## src/rtl/hazard_ctrl_pkg.sv

```systemverilog
// Shared encodings, scoreboard entry layout and the readiness/forwarding
// helpers used by the hazard scheduler.
package hazard_ctrl_pkg;

  localparam logic [1:0] STAGE_DECODE  = 2'd0;
  localparam logic [1:0] STAGE_EXECUTE = 2'd1;
  localparam logic [1:0] STAGE_MEM     = 2'd2;
  localparam logic [1:0] STAGE_MAX     = 2'd3;

  localparam logic [1:0] FWD_GRF = 2'd0;
  localparam logic [1:0] FWD_E   = 2'd1;
  localparam logic [1:0] FWD_M   = 2'd2;
  localparam logic [1:0] FWD_W   = 2'd3;

  localparam int MD_CNT_LEN = 4;

  typedef struct packed {
    logic [4:0] waddr;
    logic [1:0] wstage;
    logic [4:0] raddr0;
    logic [4:0] raddr1;
    logic       md_start;
    logic       md_div;
  } sb_entry_t;

  function automatic logic entry_hit(sb_entry_t ent, logic [4:0] addr);
    return (ent.waddr != 5'd0) && (ent.waddr == addr);
  endfunction

  function automatic logic entry_ready(sb_entry_t ent, logic [1:0] slot);
    return (ent.waddr != 5'd0) && (ent.wstage < slot);
  endfunction

  // Cycles until the entry's result exists, seen from pipeline slot `slot`.
  function automatic logic [1:0] entry_tnew(sb_entry_t ent, logic [1:0] slot);
    logic [2:0] avail;
    avail = {1'b0, ent.wstage} + 3'd1;
    if (avail > {1'b0, slot}) return 2'(avail - {1'b0, slot});
    return 2'd0;
  endfunction

  // Only the youngest writer of `addr` decides whether the reader must wait.
  function automatic logic port_stall(sb_entry_t e, sb_entry_t m, sb_entry_t w,
                                      logic [4:0] addr, logic [1:0] rstage);
    logic [1:0] tnew;
    tnew = 2'd0;
    if (entry_hit(e, addr))      tnew = entry_tnew(e, STAGE_EXECUTE);
    else if (entry_hit(m, addr)) tnew = entry_tnew(m, STAGE_MEM);
    else if (entry_hit(w, addr)) tnew = entry_tnew(w, STAGE_MAX);
    return (rstage != STAGE_MAX) && (tnew > rstage);
  endfunction

  // A younger writer that is not ready yet shadows older ready ones.
  function automatic logic [1:0] fwd_sel(sb_entry_t e, sb_entry_t m, sb_entry_t w,
                                         logic [4:0] addr);
    if (entry_hit(e, addr)) return entry_ready(e, STAGE_EXECUTE) ? FWD_E : FWD_GRF;
    if (entry_hit(m, addr)) return entry_ready(m, STAGE_MEM) ? FWD_M : FWD_GRF;
    if (entry_hit(w, addr)) return entry_ready(w, STAGE_MAX) ? FWD_W : FWD_GRF;
    return FWD_GRF;
  endfunction

endpackage

```

## src/rtl/hazard_ctrl_md_busy_counter.sv

```systemverilog
// Mult/div busy countdown: loads the operation latency when an md op sits in
// E and counts down to zero; busy while nonzero.
module md_busy_counter
  import hazard_ctrl_pkg::*;
#(
  parameter int MULT_CYCLES = 5,
  parameter int DIV_CYCLES  = 10
) (
  input  logic clk,
  input  logic reset,
  input  logic load_i,
  input  logic div_i,
  output logic busy_o
);

  logic [MD_CNT_LEN-1:0] cnt_q, cnt_d;

  // NOTE: every variable assigned in always_comb gets a default first, so no latch is inferred.
  always_comb begin
    cnt_d = cnt_q;
    if (load_i) begin
      cnt_d = div_i ? MD_CNT_LEN'(DIV_CYCLES) : MD_CNT_LEN'(MULT_CYCLES);
    end else if (cnt_q != '0) begin
      cnt_d = cnt_q - MD_CNT_LEN'(1);
    end
  end

  // NOTE: state registers use non-blocking assignments so all flops update together.
  always_ff @(posedge clk) begin
    if (reset) cnt_q <= '0;
    else       cnt_q <= cnt_d;
  end

  assign busy_o = (cnt_q != '0);

endmodule

```

## src/rtl/hazard_ctrl.sv

```systemverilog
// Pipeline scoreboard for the 5-stage core: tracks writers in E/M/W, raises
// the global stall and drives the operand forwarding selects.
module hazard_ctrl
  import hazard_ctrl_pkg::*;
#(
  parameter int MULT_CYCLES = 5,
  parameter int DIV_CYCLES  = 10
) (
  input  logic       clk,
  input  logic       reset,
  input  logic [4:0] d_read_addr0,
  input  logic [4:0] d_read_addr1,
  input  logic [1:0] d_read_stage0,
  input  logic [1:0] d_read_stage1,
  input  logic [4:0] d_write_addr,
  input  logic [1:0] d_write_stage,
  input  logic       d_md_start,
  input  logic       d_md_div,
  input  logic       d_md_use,
  output logic       stall,
  output logic [1:0] fwd_d0,
  output logic [1:0] fwd_d1,
  output logic [1:0] fwd_e0,
  output logic [1:0] fwd_e1,
  output logic [1:0] fwd_m1,
  output logic       md_busy
);

  sb_entry_t e_q, m_q, w_q;
  sb_entry_t e_d, m_d, w_d;
  sb_entry_t d_entry;
  logic      data_stall, md_stall;

  always_comb begin
    d_entry = '{waddr:    d_write_addr,
                wstage:   d_write_stage,
                raddr0:   d_read_addr0,
                raddr1:   d_read_addr1,
                md_start: d_md_start,
                md_div:   d_md_div};

    data_stall = port_stall(e_q, m_q, w_q, d_read_addr0, d_read_stage0)
               | port_stall(e_q, m_q, w_q, d_read_addr1, d_read_stage1);
    md_stall   = d_md_use && (md_busy || e_q.md_start);
    stall      = data_stall || md_stall;

    // A stall freezes D, so E receives a bubble while older stages drain.
    e_d = stall ? sb_entry_t'('0) : d_entry;
    m_d = e_q;
    w_d = m_q;

    fwd_d0 = fwd_sel(e_q, m_q, w_q, d_read_addr0);
    fwd_d1 = fwd_sel(e_q, m_q, w_q, d_read_addr1);
    fwd_e0 = fwd_sel(sb_entry_t'('0), m_q, w_q, e_q.raddr0);
    fwd_e1 = fwd_sel(sb_entry_t'('0), m_q, w_q, e_q.raddr1);
    fwd_m1 = fwd_sel(sb_entry_t'('0), sb_entry_t'('0), w_q, m_q.raddr1);
  end

  always_ff @(posedge clk) begin
    if (reset) begin
      e_q <= '0;
      m_q <= '0;
      w_q <= '0;
    end else begin
      e_q <= e_d;
      m_q <= m_d;
      w_q <= w_d;
    end
  end

  md_busy_counter #(
    .MULT_CYCLES (MULT_CYCLES),
    .DIV_CYCLES  (DIV_CYCLES)
  ) u_md_busy_counter (
    .clk    (clk),
    .reset  (reset),
    .load_i (e_q.md_start),
    .div_i  (e_q.md_div),
    .busy_o (md_busy)
  );

  // Entry fields that older stages carry along but never consult.
  logic unused_fields;
  assign unused_fields = ^{m_q.raddr0, m_q.md_start, m_q.md_div,
                           w_q.raddr0, w_q.raddr1, w_q.md_start, w_q.md_div};

endmodule

```

## config.mk

```make
export PLATFORM = asap7
export DESIGN_NAME = hazard_ctrl
export DESIGN_NICKNAME = d
export VERILOG_FILES = /design/src/rtl/hazard_ctrl_pkg.sv /design/src/rtl/hazard_ctrl_md_busy_counter.sv /design/src/rtl/hazard_ctrl.sv
export SDC_FILE = /design/constraint.sdc
export NUM_CORES = 1
export LEC_CHECK = 0
export ABC_AREA = 1
export BUFFER_PORTS_ARGS = -buffer_cell BUFx4_ASAP7_75t_R
export CAP_MARGIN = 20
export CORE_UTILIZATION = 60
export CORNER = TC
export DETAILED_ROUTE_END_ITERATION = 8
export PLACE_DENSITY = 0.91
export SYNTH_ARGS = -nofsm -noshare
export SYNTH_HDL_FRONTEND = slang
export SYNTH_SLANG_ARGS = --single-unit
```

## constraint.sdc

```tcl
# times in ps, capacitances in fF
create_clock -name clk -period 510 [get_ports clk]
set_input_delay 51 -clock clk [delete_from_list [all_inputs] [get_ports clk]]
set_output_delay 51 -clock clk [all_outputs]
set_load 0.5 [all_outputs]
```

==> results.json, run 1 <==
{
  "status": "completed",
  "die_w_um": 10.3,
  "dp_cells": 392,
  "dr.pass1.iters": 3,
  "drv_cap": 0,
  "cp_max_fo": 6,
  "wl_m2_um": 244,
  "ys_types": 35,
  "clockBufferDepth": 2,
  "yosysTopAreaCell": "DFFHQNx1",
  "clock_latency_ps": 55,
  "p_total_mw": 0.309,
  "cpPeakStageDelay_ps": 88,
  "tightest_slew_ps": 169,
  "dieHeight_um": 10.3,
  "finalCriticalPeriod_ps": 411,
  "multi_input_area_um2": 26.0,
  "holdPathStages": 3,
  "critPathRequiredTime_ps": 459,
  "fin_ws_ps": 99.0,
  "cp_slowest_cell": "DFFHQNx1",
  "leakagePower_nw": 37.3,
  "rr_worst_depth": 10,
  "setup.worst_path.end_class": "output pin",
  "drv_slew": 0,
  "relSlewSlack_pct": 47.1,
  "start_util_pct": 62.2,
  "grt_pass1_wl_um": 1090,
  "seq_area_um2": 12.2,
  "fin_util_pct": 68.9,
  "num_vias": 2437,
  "gp_congestion": 0.523,
  "yosysSeqAreaShare_pct": 29.4,
  "worst-path-stages": 11,
  "final_cells": 400,
  "path_clk_slew_ps": 39,
  "fp-row-count": 30,
  "syn_area_per_cell_um2": 0.134,
  "wl_um": 653,
  "grt_max_degree": 22,
  "grt_usage_pct": 8.04,
  "drt-wirelength-per-cell_um": 1.63,
  "hold_path_class": "in -> reg",
  "drt_iter0_drc": 47,
  "io_buffers": 37,
  "n_fill_cell": 337,
  "crit_chain": "NAND2x1 > INVx1 > NAND2x2 > NAND2x2 > NOR2x2 > NOR2x1 > OAI21x1 > NOR2x2 > NOR2x2 > NAND2x1 > BUFx4",
  "synth_seq_cells": 42,
  "synth_top_area_share_pct": 29.4,
  "dominantRegCellSynth": "DFFHQNx1",
  "post-place-ws_ps": 142,
  "floorplan.core_area_um2": 66.9,
  "start_kind": "flop",
  "syn_nets": 338,
  "cts_tree": "built",
  "ir_drop_mv": 1.56,
  "die_area_um2": 107,
  "drt.antenna.violating_nets": 0,
  "drc": 0,
  "hold_viol": 0,
  "async_flop_share_pct": 0,
  "yosys_warnings": 1,
  "grt_pass1_vias": 2473,
  "post_cts_resized": 0,
  "areaGrowthSynthToFinish_pct": 10.7,
  "critical-path-top-delay-family": "simple AND/OR/NAND/NOR gates",
  "cts_hold_buf": 0,
  "setup_tns_ps": 0,
  "synth_area_leaders": "DFFHQNx1, XOR2x2, NOR2x1, XNOR2x2, NAND2x1",
  "cts_sinks": 42,
  "cp_common_cell": "NOR2x2",
  "p_per_area_nw_per_um2": 6710,
  "clockRootBuffer": "BUFx2",
  "critPathBufInv": 2,
  "nets": 365,
  "hpwl_um": 536,
  "layout-drive-gt1-share_pct": 40.0,
  "syn_area_um2": 41.7,
  "dr_wl_m4_um": 41,
  "timing.clock.skew_ps": 5.29,
  "viasPerCell": 6.09,
  "cp.arrival_ps": 360,
  "cts_buffers": 5,
  "ios": 38,
  "postCtsSetupBuffers": 0,
  "overflow": 0,
  "diodes": 0,
  "period_share_pct": 80.6,
  "rsz0062_at_grt": "no",
  "htree_levels": 2,
  "crit_type": "reg -> out",
  "dr_wl_m3_um": 336,
  "max_clock_freq_ghz": 2.43,
  "netlist_instances": 312,
  "setup_viol": 0
}
## through the flow
step	hold slack, ps	cell area (um^2)
detailed placement	63.0	45.5
global route	14.9	46.1
CTS	16.0	46.1
global placement	62.2	45.5
finish	16.4	46.1
floorplan	56.2	41.7
## worst min-delay path, delay by kind of cell
| kind | cells | cell delay, ps |
|---|---|---|
| AND/OR/NAND/NOR | 1 | 10 |
| buffers and inverters | 2 | 30 |
## cell type report
cell class | instances | share of cell area, %
Multi-Input combinational cell | 215 | 56.3
Sequential cell | 42 | 26.6
Timing Repair Buffer | 37 | 8.19
Inverter | 38 | 3.89
Tap cell | 60 | 3.80
Clock buffer | 7 | 1.11
Clock inverter | 1 | 0.158
## power breakdown
group          internal, mW  switching, mW  total [mW]
Combinational        0.0692         0.0598       0.129
Sequential            0.117         0.0162       0.133
Clock                0.0147         0.0319      0.0466
## Yosys cell counts (4+ instances only)
library cell,number
XOR2x2,35
AO21x1,4
AOI21x1,8
BUFx2,8
AND2x2,6
NAND2x2,4
NAND3x1,8
BUFx3,5
NOR2x2,15
DFFHQNx1,42
OAI21x1,10
AND3x1,6
XNOR2x2,21
NAND2x1,25
INVx1,34
OR3x1,5
NOR2x1,51
## final timing paths
check,end,slack [ps],from
setup / recovery,stall,99,m_q[15]
hold / removal,e_q[13],16,d_write_stage[1]
setup reg to reg,e_q[6],135,m_q[15]
hold reg to reg,m_q[13],62,e_q[13]
## placed cells by master (no fill, tap or decap), drive strengths merged
master,instances
BUF,44
AND5,1
DFFHQN,42
OR3,5
OAI21,10
NOR3,2
AO32,1
OAI22,1
NOR2,66
AOI21,8
NAND2,29
OR4,1
AND3,6
AOI211,1
OA211,2
OR5,2
XNOR2,21
AND2,8
XOR2,35
OA21,1
NAND3,9
AND4,2
INV,39
AO21,4
## layer usage
metal,vias up,part of all wire [%],GRT usage (%)
M4,27,6.3,1.76
M6,0,0,0
M3,96,51,17.2
M1,1004,-,-
M5,0,4.6,3.31
M2,1310,37,16.5
M7,-,0,0
## registers in the layout (all words and copies together) (netlist names)
| name | flops |
|---|---|
| w_q | 7 |
| u_md_busy_counter.cnt_q | 4 |
| m_q | 12 |
| e_q | 19 |
## logic make-up after synthesis
family	after synthesis	synth area share, %
AOI/OAI and AO/OA	28	7.74
xor gates and xnor gates	56	21.6
buffers and inverters	55	8.30
DFF	42	29.4
and+or+nand+nor	131	33.0
(Power assumes the default switching activity.)
==> run 2, diff against run 1 <==
--- a/config.mk
+++ b/config.mk
@@ -8,10 +8,10 @@
 export ABC_AREA = 1
 export BUFFER_PORTS_ARGS = -buffer_cell BUFx4_ASAP7_75t_R
 export CAP_MARGIN = 20
-export CORE_UTILIZATION = 60
+export CORE_UTILIZATION = 59
 export CORNER = TC
 export DETAILED_ROUTE_END_ITERATION = 8
-export PLACE_DENSITY = 0.91
+export PLACE_DENSITY = 0.9
 export SYNTH_ARGS = -nofsm -noshare
 export SYNTH_HDL_FRONTEND = slang
 export SYNTH_SLANG_ARGS = --single-unit
==> constraint.sdc (replaced) <==
# times in ps, capacitances in fF
create_clock -name clk -period 400 [get_ports clk]
set_input_delay 40 -clock clk [delete_from_list [all_inputs] [get_ports clk]]
set_output_delay 40 -clock clk [all_outputs]
set_load 0.5 [all_outputs]
==> results.json, run 2 (synthesis results as in run 1) <==
{
  "status": "completed",
  "tightest_slew_ps": 172,
  "ir_drop_mv": 2.17,
  "path_clk_slew_ps": 43,
  "gp_congestion": 0.591,
  "crit_type": "reg -> out",
  "final_cell_mix": "NOR2x1, BUFx4, XOR2x2",
  "reg2reg_to": "e_q[11]",
  "floorplan.core_area_um2": 67.8,
  "r2r_slack_ps": 30,
  "cpPeakStageDelay_ps": 81,
  "relSlewSlack_pct": 46.2,
  "whs_endpoint": "e_q[18]",
  "die_w_um": 10.4,
  "drt-wirelength-per-cell_um": 1.67,
  "dieHeight_um": 10.4,
  "n_fill_cell": 315,
  "grt.busiest_layer": "M2",
  "setup_viol": 0,
  "cp_slowest_cell": "DFFHQNx2",
  "critical-path-top-delay-family": "simple AND/OR/NAND/NOR gates",
  "grt_pass1_vias": 2361,
  "layout-drive-gt1-share_pct": 45.9,
  "cts_sinks": 42,
  "setup.worst_path.end_class": "output pin",
  "grt_max_degree": 22,
  "drt_iter0_drc": 29,
  "cp_max_fo": 5,
  "cts_tree": "built",
  "dr.pass1.iters": 2,
  "setup_tns_ps": 0,
  "crit_chain": "XOR2x2 > NAND2x1 > NOR2x1 > NAND2x2 > INVx4 > AOI21x1 > OAI21x1 > NOR2x2 > NOR2x2 > NAND2x1 > BUFx4",
  "areaGrowthSynthToFinish_pct": 15.6,
  "regMostFlops": "e_q",
  "use_m4_pct": 2.22,
  "drv_slew": 0,
  "overflow": 0,
  "grt_usage_pct": 7.66,
  "cp.arrival_ps": 349,
  "hold_viol": 0,
  "critPathRequiredTime_ps": 360,
  "p_per_area_nw_per_um2": 8780,
  "largestRegisters": "e_q: 19 flops, m_q: 12 flops, w_q: 7 flops",
  "grt_pass1_wl_um": 1060,
  "use_m3_pct": 15.6,
  "clock_latency_ps": 57,
  "hp-start": "d_write_addr[4]",
  "timing.rr.start": "e_q[18]",
  "final_cells": 415,
  "rr_worst_depth": 11,
  "timing.clock.skew_ps": 6.44,
  "ios": 38,
  "wl_um": 693,
  "start_kind": "flop",
  "drv_cap": 0,
  "start_util_pct": 61.4,
  "hold_path_class": "in -> reg",
  "final_common_cell": "NOR2x1",
  "htree_levels": 2,
  "clockBufferDepth": 2,
  "io_buffers": 37,
  "drc": 0,
  "use_m2_pct": 16.8,
  "dp_cells": 392,
  "diodes": 0,
  "whs_ps": 4.20,
  "fp-row-count": 30,
  "period_share_pct": 97.1,
  "holdPathStages": 3,
  "die_area_um2": 108,
  "viasPerCell": 6.07,
  "drt.antenna.violating_nets": 0,
  "largest_reg_flops": 19,
  "max_clock_freq_ghz": 2.57,
  "critPathBufInv": 2,
  "cts_buffers": 5,
  "clockRootBuffer": "BUFx2",
  "num_vias": 2518,
  "finalCriticalPeriod_ps": 389,
  "fin_util_pct": 71.0,
  "leakagePower_nw": 41.0,
  "nets": 380,
  "cts_hold_buf": 0,
  "hpwl_um": 544
}
run 2: changes by cell type in the layout (fill, tap and decap cells not counted), sizes merged:
cell	change
BUF	+15
CKINVDC	+1
INV	-1
run 2: metrics by stage:
stage	area, um^2	power [mW]	worst slack, ps
after floorplan	41.7	0.314	78.5
after global placement	45.5	0.338	33.1
after detailed placement	45.5	0.341	30.1
after CTS	46.6	0.415	1.65
after global routing	48.1	0.435	-0.380
final	48.1	0.423	11.4
run 2: repair_timing:
item | in CTS | in global routing
pin swaps | 0 | 4
setup buffers | 0 | 15
setup endpoints to repair | 1 | 1
gates resized for setup | 2 | 10
run 2: worst max path at each step:
stage	start	end	slack [ps]	depth (start not counted)
finish	e_q[18]	stall	11	11
global route	e_q[15]	stall	-0.4	11
CTS	m_q[14]	stall	2	11
detailed placement	m_q[16]	e_q[6]	30	10
global placement	m_q[16]	e_q[18]	33	10
floorplan	e_q[17]	e_q[0]	78	10
run 2: final cells by class:
class	instances	area, um^2	area share (%)
clock buffer	7	0.773	1.61
clock inverter	1	0.321	0.666
inverter	38	1.79	3.73
multi-input combinational	215	26.0	54.1
sequential	42	12.4	25.7
tap	60	1.75	3.63
timing repair buffer	52	5.09	10.6
run 2: report_power, final:
group          switching, mW  internal (mW)
clock network         0.0435         0.0356
logic                 0.0805         0.0936
registers             0.0193          0.150
total                  0.143          0.279
run 2: metal layers:
layer  vias up  wire length, um
M1        1034                -
M2        1318              255
M3         144              353
M4          22               61
M5           0               23
M6           0                0
M7           -                0
run 2: tightest hold or removal path: stages:
cell	delay (ps)
BUFx4	22
INVx1	9
NOR2x1	10
